<file path="config.mk">
export PLATFORM = asap7
export DESIGN_NAME = bcd_window_normalizer
export DESIGN_NICKNAME = d
export VERILOG_FILES = /design/src/rtl/bcd_pkg.sv /design/src/rtl/bcd_incrementer.sv /design/src/rtl/bcd_window_normalizer.sv
export SDC_FILE = /design/constraint.sdc
export NUM_CORES = 1
export LEC_CHECK = 0
export ABC_CLOCK_PERIOD_IN_PS = 1000
export BUFFER_PORTS_ARGS = -buffer_cell BUFx2_ASAP7_75t_R
export CELL_PAD_IN_SITES_DETAIL_PLACEMENT = 0
export CELL_PAD_IN_SITES_GLOBAL_PLACEMENT = 1
export CORE_MARGIN = 1.5
export CORE_UTILIZATION = 49
export CORNER = WC
export DETAILED_ROUTE_END_ITERATION = 8
export PLACE_DENSITY = 0.82
export SYNTH_ARGS = -nofsm -noshare
export SYNTH_HDL_FRONTEND = slang
export SYNTH_SLANG_ARGS = --single-unit
</file>
<file path="constraint.sdc">
# times in ps, capacitances in fF
create_clock -name clk_i -period 1000 [get_ports clk_i]
set_input_delay 100 -clock clk_i [delete_from_list [all_inputs] [get_ports clk_i]]
set_output_delay 100 -clock clk_i [all_outputs]
set_load 1 [all_outputs]
</file>
<file path="src/rtl/bcd_pkg.sv">
// ============================================================================
// Module   : bcd_pkg
// Brief    : Shared types and helpers for the BCD window normalizer.
// Revision : 1.0 - initial release
// ============================================================================
`default_nettype none

package bcd_pkg;

  typedef enum logic [1:0] {
    IDLE  = 2'd0,
    SHIFT = 2'd1,
    ROUND = 2'd2,
    DONE  = 2'd3
  } state_t;

  typedef logic [3:0] bcd_digit_t;

  function automatic logic bcd_is_zero_digit(input bcd_digit_t d);
    return (d == 4'h0);
  endfunction

endpackage

`default_nettype wire

</file>
<file path="src/rtl/bcd_incrementer.sv">
// ============================================================================
// Module   : bcd_incrementer
// Brief    : Combinational decimal +1 across OUT_DIGITS BCD digits, ripple carry.
// Revision : 1.0 - initial release
// ============================================================================
`default_nettype none

module bcd_incrementer
  import bcd_pkg::*;
#(
  parameter int OUT_DIGITS = 3
) (
  input  logic [4*OUT_DIGITS-1:0] bcd_i,
  output logic [4*OUT_DIGITS-1:0] bcd_o,
  output logic                    carry_o
);

  bcd_digit_t digit;
  logic       carry;

  always_comb begin
    bcd_o = '0;
    carry = 1'b1;
    digit = '0;
    for (int i = 0; i < OUT_DIGITS; i++) begin
      digit = bcd_i[4*i +: 4];
      if (carry) begin
        if (digit == 4'd9) begin
          bcd_o[4*i +: 4] = 4'd0;
        end else begin
          bcd_o[4*i +: 4] = digit + 4'd1;
          carry           = 1'b0;
        end
      end else begin
        bcd_o[4*i +: 4] = digit;
      end
    end
    carry_o = carry;
  end

endmodule

`default_nettype wire

</file>
<file path="src/rtl/bcd_window_normalizer.sv">
// ============================================================================
// Module   : bcd_window_normalizer
// Brief    : Strips leading zero digits (capped) and presents an OUT_DIGITS
//            mantissa plus decimal exponent. Define ROUNDING_EN for
//            round-half-up on the first discarded digit.
// Revision : 1.0 - initial release
// ============================================================================
`default_nettype none

module bcd_window_normalizer
  import bcd_pkg::*;
#(
  parameter int DIGITS     = 4,
  parameter int OUT_DIGITS = 3
) (
  input  logic                                    clk_i,
  input  logic                                    reset_ni,
  input  logic                                    start_i,
  input  logic [4*DIGITS-1:0]                     bcd_i,
  output logic                                    ready_o,
  output logic                                    done_o,
  output logic [4*OUT_DIGITS-1:0]                 bcd_o,
  output logic [$clog2(DIGITS-OUT_DIGITS+2)-1:0]  exp_o,
  output logic                                    zero_o
);

  localparam int               CAP   = DIGITS - OUT_DIGITS;
  localparam int               EXP_W = $clog2(DIGITS - OUT_DIGITS + 2);
  localparam int               WIN_W = 4 * OUT_DIGITS;
  localparam logic [EXP_W-1:0] CAP_E = EXP_W'(CAP);

  state_t             state;
  logic [4*DIGITS-1:0] work;
  logic [EXP_W-1:0]   s;
  logic               zero_flag;
  logic               operand_zero;
  logic               can_shift;
  logic [WIN_W-1:0]   window;
  logic [WIN_W-1:0]   final_win;
  logic [EXP_W-1:0]   final_exp;

  always_comb begin
    operand_zero = 1'b1;
    for (int i = 0; i < DIGITS; i++) begin
      if (!bcd_is_zero_digit(bcd_i[4*i +: 4])) operand_zero = 1'b0;
    end
  end

  assign window    = work[4*DIGITS-1 -: WIN_W];
  assign can_shift = bcd_is_zero_digit(work[4*DIGITS-1 -: 4]) && (s < CAP_E);

`ifdef ROUNDING_EN
  localparam logic [WIN_W-1:0] CARRY_WIN = WIN_W'(1) << (4 * (OUT_DIGITS - 1));

  logic [WIN_W-1:0] inc_sum;
  logic             inc_carry;
  logic             round_up;

  bcd_incrementer #(
    .OUT_DIGITS (OUT_DIGITS)
  ) u_incrementer (
    .bcd_i   (window),
    .bcd_o   (inc_sum),
    .carry_o (inc_carry)
  );

  // Only a window that was not fully shifted has a discarded digit beneath it.
  if (CAP > 0) begin : g_round_digit
    assign round_up = (s < CAP_E) && (work[4*(CAP-1) +: 4] >= 4'd5);
  end else begin : g_no_round_digit
    assign round_up = 1'b0;
  end

  assign final_win = !round_up ? window : (inc_carry ? CARRY_WIN : inc_sum);
  assign final_exp = CAP_E - s + EXP_W'(round_up && inc_carry);
`else
  assign final_win = window;
  assign final_exp = CAP_E - s;
`endif

  always_ff @(posedge clk_i or negedge reset_ni) begin
    if (!reset_ni) begin
      state     <= IDLE;
      work      <= '0;
      s         <= '0;
      zero_flag <= 1'b0;
      ready_o   <= 1'b1;
      done_o    <= 1'b0;
      bcd_o     <= '0;
      exp_o     <= '0;
      zero_o    <= 1'b0;
    end else begin
      case (state)
        IDLE: begin
          if (start_i) begin
            work      <= bcd_i;
            s         <= '0;
            zero_flag <= operand_zero;
            ready_o   <= 1'b0;
            state     <= SHIFT;
          end
        end
        SHIFT: begin
          if (can_shift) begin
            work <= work << 4;
            s    <= s + EXP_W'(1);
          end else begin
`ifdef ROUNDING_EN
            state  <= ROUND;
`else
            state  <= DONE;
            done_o <= 1'b1;
            bcd_o  <= final_win;
            exp_o  <= final_exp;
            zero_o <= zero_flag;
`endif
          end
        end
`ifdef ROUNDING_EN
        ROUND: begin
          state  <= DONE;
          done_o <= 1'b1;
          bcd_o  <= final_win;
          exp_o  <= final_exp;
          zero_o <= zero_flag;
        end
`endif
        DONE: begin
          done_o  <= 1'b0;
          ready_o <= 1'b1;
          state   <= IDLE;
        end
        default: begin
          state   <= IDLE;
          ready_o <= 1'b1;
          done_o  <= 1'b0;
        end
      endcase
    end
  end

endmodule

`default_nettype wire

</file>
* After elaboration in Yosys (flattened, before gate mapping)
Index checks and enable logic that the tools add are counted.
** Storage, ports and cells
- Logic and storage cells :: 50
- RAM bits :: 0
- ROM bits :: 0
- Flip-flop bits (word level) :: 38
- Input bits :: 19
- Output and inout bits :: 17
- Memories kept :: 0
- Bits in latches :: 0
** Operators by class
- Mux-type cells :: 17
- $mul :: 0
- Shift-type cells :: 0
- Bitwise gates (word level) :: 3
- Equal/unequal tests :: 4
- Div/mod/pow operators :: 0
- Add/sub/neg operators :: 2
- Reduce and logical (&&, ||, !) cells :: 14
- $lt $le $gt $ge :: 1
** Operator list (number)
- $mux 16 :: 2
- $pmux 16 s2 :: 1
- $logic_not 4->1 :: 5
- $reduce_and 2->1 :: 5
- $mux 2 :: 4
- $pmux 2 s2 :: 2
- $mux 1 :: 6
- $ne 2x2->1 const B :: 3
- $pmux 1 s2 :: 2
- $not 1->1 :: 3
- $reduce_and 3->1 :: 1
- $add 2x1->2 const B :: 1
- $eq 2x1->1 const B :: 1
- $logic_not 2->1 :: 1
- $lt 2x1->1 const B :: 1
- $reduce_bool 2->1 :: 1
- $sub 1x2->2 const A :: 1
- $logic_and 1x1->1 :: 1

* Depth between registers and ports, before layout
Gate-level depths: netlist (run 1).
- Depth in word-level cells :: 5
- Depth in mapped cells :: 6
- Gate-level depth less buffers :: 4

* Worst setup path after synthesis (run 1)
Ideal clock, no wire load.
- Path type :: flip-flop to flip-flop
- Start point :: register work[13]
- End point :: register work[11]
- Arrival time :: 315.4 ps
- Required time :: 959.8 ps
- Library setup time :: 40.2 ps
- Setup slack :: 644.4 ps
- Cell stages (with the launch flop) :: 7
- Period minus slack after synthesis :: 355.6 ps
- Path buffers :: 2
- Cell sequence :: DFFASRHQNx1 -> AND4x1 -> AND4x1 -> BUFx6f -> NOR2x2 -> BUFx12f -> AOI221x1
** Between the ends
- Longest elaborated chain between the ends :: 4
** Ends and longest elaborated chain
- from (decl) :: RTL line bcd_window_normalizer.sv:33 : logic [4*DIGITS-1:0] work;
- from (signal assigned) :: RTL line bcd_window_normalizer.sv:96 : work <= bcd_i;
- from (signal assigned) :: RTL line bcd_window_normalizer.sv:105 : work <= work << 4;
- $logic_not 4->1 :: RTL line bcd_pkg.sv:20 : return (d == 4'h0);
- $logic_and 1x1->1 :: RTL line bcd_window_normalizer.sv:50 : assign can_shift = bcd_is_zero_digit(work[4*DIGITS-1 -: 4]) && (s < CAP_E);
- $ne 2x2->1 (no source line)
- $reduce_and 3->1 (no source line)
Every way passes these cells.
A chain may end at the register's enable or synchronous reset.

* Worst setup path in the final report (run 1)
- Start point :: register work[12]
- End point :: register work[7]
The elaborated chain is that of the path after synthesis.

==> impl_metrics.toml, run 1 <==
[die]
die_w_um = 10.2
die-area_um2 = 104
io_pins = 36
initial_core_util_pct = 50.6
dieHeight_um = 10.2
rows = 26
fp.coreArea_um2 = 50.0

[setup_path]
start_kind = "flip-flop"
cp.required_ps = 1046
critPathCaptureType = "flip-flop"
critPathMaxFanout = 18
critical_path_class = "reg2reg"
arrival_ps = 558

[place]
place.gp.congestion = 0.518
port_buffers = 35
dp_hpwl_um = 351

[clocking]
htree_levels = 2
cts_buffers = 5
cts.clk_slew.worst_paths_ps = 54
cts_resized = 0
cts.sinks = 38
cts_tree = "done"
clock_latency_ps = 80
holdBufCountCts = 0
cts_setup_buffers = 0
clockBufferDepth = 2
cts.root.buffer_cell = "BUFx2"

[yosys]
synth.distinct_cells = 22
syn_inst = 147
synth-simple-area-share_pct = 13.8
netlist_area_um2 = 25.3
ys_ff_latch = 38
ys_warn_count = 1
synthXorXnorAreaFrac_pct = 0
syn_avg_cell_area_um2 = 0.172
synth-compound-area-share_pct = 22.2
synth_seq_area_share_pct = 56.8
synth_fa_ha_area_share_pct = 0
synth_comb_area_leader = "compound AO/OA/AOI/OAI gates"

[sta]
final_max_slew_viol_count = 0
setup-tns-final_ps = 0
finalSetupViolCount = 0
clock.fmax_mhz = 1950
fin_skew_ps = 7.79
final-hold-violation-count = 0
rsz0062_at_grt = "false"
finalCritPeriodShare_pct = 51.2
worst_slew_pin_slew_ps = 265
period_minus_slack_ps = 512
relSlewSlack_pct = 17.2

[drt]
routedWlPerCell_um = 1.67
route.detailed.drc = 0
num_vias = 1583
wirelength_um = 455
first_pass_iters = 3
vias_per_cell = 5.80
drtAntennaViolNets = 0
drt_iter0_drc = 34

[job]
max_cap_violations = 0

[run_status]
status = "finished, final reports clean"

[global_routing]
grt.overflow.total = 0
grt_max_degree = 39
first_global_vias = 1464
grt_pass1_wl_um = 747
grt_usage_pct = 5.78

[power]
power_frac_comb_pct = 38.6
ir_worst_vdd_mv = 1.34
netSwitchingPower_mw = 0.0545
leakagePower_nw = 239
seqPwrFrac_pct = 46.9
power.internal_mw = 0.0983
switching_share_pct = 35.6
p_clk_share_pct = 14.5
power_density_mw_per_mm2 = 4920

[layout]
utilization_pct = 62.2
nNetsFinal = 239
final_layout_size_suffix_gt1_share_pct = 29.0
synthToLayoutAreaGrowth_pct = 22.9
nFillCells = 258
antenna_cells = 0

[min_path]
worstHoldPathType = "in2reg"
power groups by stage:
stage	Combinational [mW]	Clock [mW]	Sequential, mW
3_5_place_dp	0.0595	0	0.0732
2_1_floorplan	0.0476	0	0.0710
6_report	0.0591	0.0221	0.0719
3_3_place_gp	0.0587	0	0.0729
4_1_cts	0.0598	0.0224	0.0720
5_1_grt	0.0631	0.0235	0.0730
stage by stage:
stage	total power, mW	area, um2	std cells	worst slack (ps)	hold slack (ps)
5_1_grt	0.160	31.1	273	468	41.9
3_3_place_gp	0.132	30.3	265	511	82.5
6_report	0.153	31.1	273	488	45.6
3_5_place_dp	0.133	30.3	265	492	85.4
4_1_cts	0.154	31.1	273	487	44.1
2_1_floorplan	0.119	27.0	184	644	57.2
critical path, stage by stage, from the launching register on:
cell and delay, ps:
DFFASRHQNx1 113, AND4x1 60, AND4x1 158, NOR2x2 109
AOI221x1 35
sequential cells by signal (all words and copies together), names as in the netlist:
register   flops
bcd_o         12
done_o         1
exp_o          2
ready_o        1
s              2
state          2
work          16
zero_flag      1
zero_o         1
placed cells by master, fill, tap and decap left out, drive strengths merged:
master / Yosys / layout
AND2: 1 / 1
AND3: 1 / 1
AND4: 2 / 2
AO21: 3 / 3
AOI211: 1 / 1
AOI221: 12 / 12
BUF: 8 / 44
DFFASRHQN: 38 / 38
INV: 21 / 22
NAND2: 14 / 14
NOR2: 14 / 14
OA21: 17 / 17
OAI21: 6 / 6
OAI22: 2 / 2
OR3: 1 / 1
OR4: 4 / 4
OR5: 1 / 1
TIEHI: 1 / 38
synthesized netlist by cell type:
library cell	count	area, um2
AND2x2	1	0.0875
BUFx6f	1	0.146
OAI21x1	6	0.700
BUFx12f	1	0.262
AND4x1	2	0.204
AO21x1	3	0.262
BUFx3	1	0.0875
DFFASRHQNx1	38	14.4
INVx1	21	0.919
NAND2x1	14	1.22
AOI211x1	1	0.175
OAI22x1	2	0.292
NOR2x1	13	1.14
OR4x1	4	0.408
BUFx2	5	0.365
NOR2x2	1	0.146
AOI221x1	12	2.45
OR5x1	1	0.117
OR3x1	1	0.0875
OA21x2	17	1.74
AND3x1	1	0.0875
TIEHIx1	1	0.0437
final timing paths:
| check | from | to | slack [ps] | cells past startpoint |
|---|---|---|---|---|
| max in group asynchronous | reset_ni | ready_o | 827 | 1 |
| max | work[12] | work[7] | 488 | 4 |
| max reg2reg | work[12] | work[7] | 488 | 4 |
| min | bcd_i[4] | work[4] | 46 | 3 |
| min reg2reg | bcd_o[10] | bcd_o[10] | 84 | 1 |
| min in group asynchronous | reset_ni | exp_o[1] | 62 | 1 |
kinds of logic (layout without fill, tap and decap cells):
group                  after synthesis  count (layout)
buffers and inverters               29              66
other                                1              38
AO/OA/AOI/OAI                       41              41
flip-flops                          38              38
AND/OR/NAND/NOR                     38              38
layout make-up:
| class | count | area (um2) | area share, % |
|---|---|---|---|
| clock buffers | 7 | 0.744 | 2.39 |
| clock inverters | 1 | 0.0875 | 0.281 |
| inverters | 21 | 0.919 | 2.95 |
| multi-input cells | 79 | 9.11 | 29.3 |
| flip-flops and latches | 38 | 14.4 | 46.3 |
| well taps | 52 | 1.52 | 4.87 |
| tie cells | 38 | 1.66 | 5.34 |
| repair buffers | 37 | 2.70 | 8.66 |
layer usage:
metal / part of all wire, % / vias up / wire length [um] / global-route usage [%]
M6: 0 / 0 / 0 / 0
M5: 4.4 / 0 / 20 / 2.33
M4: 11 / 23 / 52 / 3.00
M2: 37 / 858 / 167 / 12.4
M3: 47 / 99 / 215 / 10.7
M1: - / 603 / - / -
M7: 0 / - / 0 / 0
(Power assumes the default switching activity.)
==> run 2: changes to the inputs <==
ABC_CLOCK_PERIOD_IN_PS = 430   (was 1000)
CORE_UTILIZATION = 41   (was 49)
PLACE_DENSITY = 0.74   (was 0.82)
clock period = 430 ps   (was 1000 ps; I/O delays follow)
==> impl_metrics.toml, run 2 (same netlist as run 1, synthesis figures left out) <==
[sta]
final_max_slew_viol_count = 0
setup-tns-final_ps = 0
rsz0062_at_grt = "false"
period_minus_slack_ps = 394
relSlewSlack_pct = 51.2
whs_ps = 13.8
finalCritPeriodShare_pct = 91.7
fin_skew_ps = 8.56
clock.fmax_mhz = 2540
final-hold-violation-count = 0
worst_slew_pin_slew_ps = 156
finalSetupViolCount = 0

[setup_path]
critPathCaptureType = "flip-flop"
critPathMaxFanout = 17
cp_slowest_cell = "DFFASRHQNx1"
critPathLaunch = "state[0]"
rr_worst_depth = 5
timing.critical_path.to = "work[8]"
crit_buf_inv = 2
arrival_ps = 441
rrSetupSlack_ps = 36
crit_chain = "INVx1, OR3x1, BUFx3, NOR2x1, AOI221x1"
critical_path_class = "reg2reg"
cp_slowest_stage_delay_ps = 113
worstReg2RegEnd = "work[8]"
start_kind = "flip-flop"
crit_family = "buffers and inverters"
path_depth = 5
r2r_start = "state[0]"
cp.required_ps = 477

[layout]
largestRegisters = "work x16, bcd_o x12"
nFillCells = 339
layout_commonest_cell = "BUFx2"
antenna_cells = 0
layout_common_cells = "BUFx2 (60), DFFASRHQNx1 (38), TIEHIx1 (38), INVx1 (21), OA21x2 (17)"
nNetsFinal = 261
synthToLayoutAreaGrowth_pct = 30.0
finalNonFillerCells = 299
final_layout_size_suffix_gt1_share_pct = 35.4
largest_reg_flops = 16
fin_area_um2 = 32.9
largest-register = "work"

[die]
initial_core_util_pct = 42.8
rows = 28
die-area_um2 = 118
io_pins = 36
dieHeight_um = 10.9
die_w_um = 10.9
fp.coreArea_um2 = 59.2

[global_routing]
first_global_vias = 1699
grt.overflow.total = 0
grt_usage_pct = 5.26
grt_pass1_wl_um = 816
grt_max_degree = 26

[place]
port_buffers = 35
placedCellCount = 273
place.gp.congestion = 0.489
dp_hpwl_um = 370
placed_cell_area_um2 = 30.8

[clocking]
cts_tree = "done"
cts_buffers = 5
holdBufCountCts = 17
cts_resized = 0
clock_latency_ps = 81
cts.sinks = 38
cts.root.buffer_cell = "BUFx2"
cts_setup_buffers = 0
clockBufferDepth = 2
htree_levels = 2
cts.clk_slew.worst_paths_ps = 58

[drt]
drtAntennaViolNets = 0
drt_iter0_drc = 40
vias_per_cell = 5.62
wirelength_um = 485
routedWlPerCell_um = 1.62
first_pass_iters = 2
route.detailed.drc = 0
num_vias = 1681

[min_path]
worstHoldPathType = "in2reg"
hold_depth = 3

[power]
ir_worst_vdd_mv = 3.06
total_power_mw = 0.361
leakagePower_nw = 265
power_density_mw_per_mm2 = 11000

[run_status]
status = "finished, final reports clean"

[job]
max_cap_violations = 0
==> run 2: worst reg2reg max path, stage by stage, from the launching register on <==
cell         delay [ps]
DFFASRHQNx1         113
INVx1                41
OR3x1                65
BUFx3                81
NOR2x1               37
AOI221x1             26
==> run 2: power breakdown <==
part | internal, mW | switching, mW | total [mW]
clock | 0.0254 | 0.0273 | 0.0527
sequential | 0.138 | 0.0272 | 0.166
combinational | 0.0694 | 0.0728 | 0.142
total | 0.233 | 0.127 | 0.361
==> run 2: layout make-up <==
type | instances | area, um2 | share of cell area (%)
clock buffers | 7 | 0.773 | 2.35
clock inverters | 1 | 0.0729 | 0.221
inverters | 21 | 0.919 | 2.79
multi-input cells | 79 | 9.11 | 27.7
flip-flops and latches | 38 | 14.4 | 43.7
well taps | 56 | 1.63 | 4.96
tie cells | 38 | 1.66 | 5.05
repair buffers | 59 | 4.36 | 13.2
==> run 2: worst min-delay path by stage <==
stage	endpoint	start	slack (ps)
2_1_floorplan	ready_o	reset_ni	0.2
3_3_place_gp	bcd_o[3]	reset_ni	76
3_5_place_dp	bcd_o[3]	reset_ni	78
4_1_cts	bcd_o[3]	reset_ni	0.2
5_1_grt	work[1]	bcd_i[1]	9
6_report	work[0]	bcd_i[0]	14
==> run 2: through the flow <==
stage	util, %	setup slack [ps]
after floorplan	-	74.4
after global placement	52.0	54.1
after detailed placement	52.0	45.0
after CTS	55.5	35.4
after global routing	55.6	23.0
final	55.6	35.6
==> run 2: layer usage <==
layer	global-route usage (%)	routed length, um	up-vias
M1	-	-	647
M2	11.3	195	921
M3	10.1	227	88
M4	2.19	36	25
M5	2.20	25	0
M6	0	0	0
M7	0	0	-
==> run 3: changes to the inputs <==
ABC_CLOCK_PERIOD_IN_PS = 370   (was 430)
CORE_UTILIZATION = 45   (was 41)
CTS_BUF_LIST = BUFx16f_ASAP7_75t_R   (was unset)
PLACE_DENSITY = 0.77   (was 0.74)
clock period = 370 ps   (was 430 ps; I/O delays follow)
==> impl_metrics.toml, run 3 (same netlist as run 1, synthesis figures left out) <==
[run_status]
status = "finished, final reports clean"

[sta]
final_max_slew_viol_count = 0
rsz0062_at_grt = "false"
clock.fmax_mhz = 2940
setup-tns-final_ps = 0
finalSetupViolCount = 0
period_minus_slack_ps = 340
fin_skew_ps = 2.57
finalCritPeriodShare_pct = 91.8
final-hold-violation-count = 0
setup_slack_ps = 30.3
worst_slew_pin_slew_ps = 140
relSlewSlack_pct = 56.3

[place]
place_ws_ps = 33.5
dp_hpwl_um = 372
placed_cell_area_um2 = 31.4
place.gp.congestion = 0.486
port_buffers = 35

[drt]
num_vias = 1653
vias_per_cell = 5.78
routedWlPerCell_um = 1.63
wl_m3_um = 227
m4WireLength_um = 41
first_pass_iters = 2
top_layer = "M5"
drtAntennaViolNets = 0
drt_iter0_drc = 26
wirelength_um = 467
wirelength_m2_um = 178
route.detailed.drc = 0

[power]
ir_worst_vdd_mv = 3.17
switching_share_pct = 32.5
power_density_mw_per_mm2 = 14400
power_frac_comb_pct = 36.7
seqPwrFrac_pct = 40.2
leakagePower_nw = 284
p_clk_share_pct = 23.1
netSwitchingPower_mw = 0.155
power.internal_mw = 0.322

[die]
die_w_um = 10.5
initial_core_util_pct = 46.6
fp.coreArea_um2 = 54.3
dieHeight_um = 10.5
die-area_um2 = 110
io_pins = 36
rows = 27

[layout]
largest-register = "work"
nNetsFinal = 251
layout_common_cells = "BUFx2 (44), DFFASRHQNx1 (38), TIEHIx1 (38), INVx1 (21), OA21x2 (17)"
nFillCells = 292
seq_area_um2 = 14.4
antenna_cells = 0
multi_input_area_um2 = 9.11
largest_reg_flops = 16
final_layout_size_suffix_gt1_share_pct = 32.3
layout_commonest_cell = "BUFx2"
largestRegisters = "work x16, bcd_o x12"
fin_area_um2 = 33.1
synthToLayoutAreaGrowth_pct = 30.7

[setup_path]
arrival_ps = 362
start_kind = "flip-flop"
critPathCaptureType = "flip-flop"
critPathMaxFanout = 17
critical_path_class = "reg2reg"
cp.required_ps = 392

[clocking]
cts_buffers = 5
cts.clk_slew.worst_paths_ps = 14
cts.sinks = 38
holdBufCountCts = 0
cts.root.buffer_cell = "BUFx16f"
cts_setup_buffers = 0
clock_latency_ps = 54
htree_levels = 2
cts_resized = 0
clockBufferDepth = 2
cts_tree = "done"

[global_routing]
grt_usage_pct = 5.52
first_global_vias = 1623
grt.overflow.total = 0
grt_pass1_wl_um = 780
grt_max_degree = 26

[min_path]
worstHoldPathType = "in2async"

[job]
max_cap_violations = 0
-- run 3: cell count changes in the layout (fill, tap and decap cells not counted), moves of 2 or more --
cell and change:
BUFx2 -16, BUFx16f +5, BUFx10 -2, INVx2 +2
-- run 3: layout make-up --
cell class	count	share of cell area, %
clock buffers	5	4.84
clock inverters	2	0.352
inverters	21	2.77
multi-input cells	79	27.5
flip-flops and latches	38	43.5
well taps	54	4.75
tie cells	38	5.02
repair buffers	49	11.3
-- run 3: per-stage QoR --
step           total power [mW]  hold slack [ps]  util (%)  cells
3_3_place_gp              0.366             66.2      57.8    279
4_1_cts                   0.481             8.37      61.0    286
3_5_place_dp              0.370             68.9      57.8    279
6_report                  0.477             5.53      61.0    286
5_1_grt                   0.496             11.2      61.0    286
2_1_floorplan             0.320            -5.84         -    184
-- run 3: worst paths after layout --
check	from	to	slack, ps	cells after the start
setup / recovery	state[0]	s[0]	30	4
hold / removal	reset_ni	bcd_o[11]	6	1
setup reg to reg	state[0]	s[0]	30	4
hold reg to reg	exp_o[0]	exp_o[0]	84	1
max in group asynchronous	reset_ni	work[13]	248	2
min in group clk_i	bcd_i[4]	work[4]	20	3
-- run 3: routing by layer --
layer | vias up | GRT usage (%)
M1 | 626 | -
M2 | 925 | 11.3
M3 | 74 | 10.7
M4 | 28 | 2.92
M5 | 0 | 2.27
M6 | 0 | 0
M7 | - | 0
-- run 3: critical path, stage by stage (launching register included) --
cell and delay [ps]:
DFFASRHQNx1 101, INVx1 42, AND4x1 67, BUFx5 62
AO21x1 33
-- run 3: power by group through the flow --
stage	combinational (mW)	clock (mW)	sequential, mW
final	0.175	0.110	0.192
after global routing	0.187	0.115	0.194
after CTS	0.177	0.112	0.192
after detailed placement	0.176	0	0.193
after global placement	0.174	0	0.193
after floorplan	0.128	0	0.192
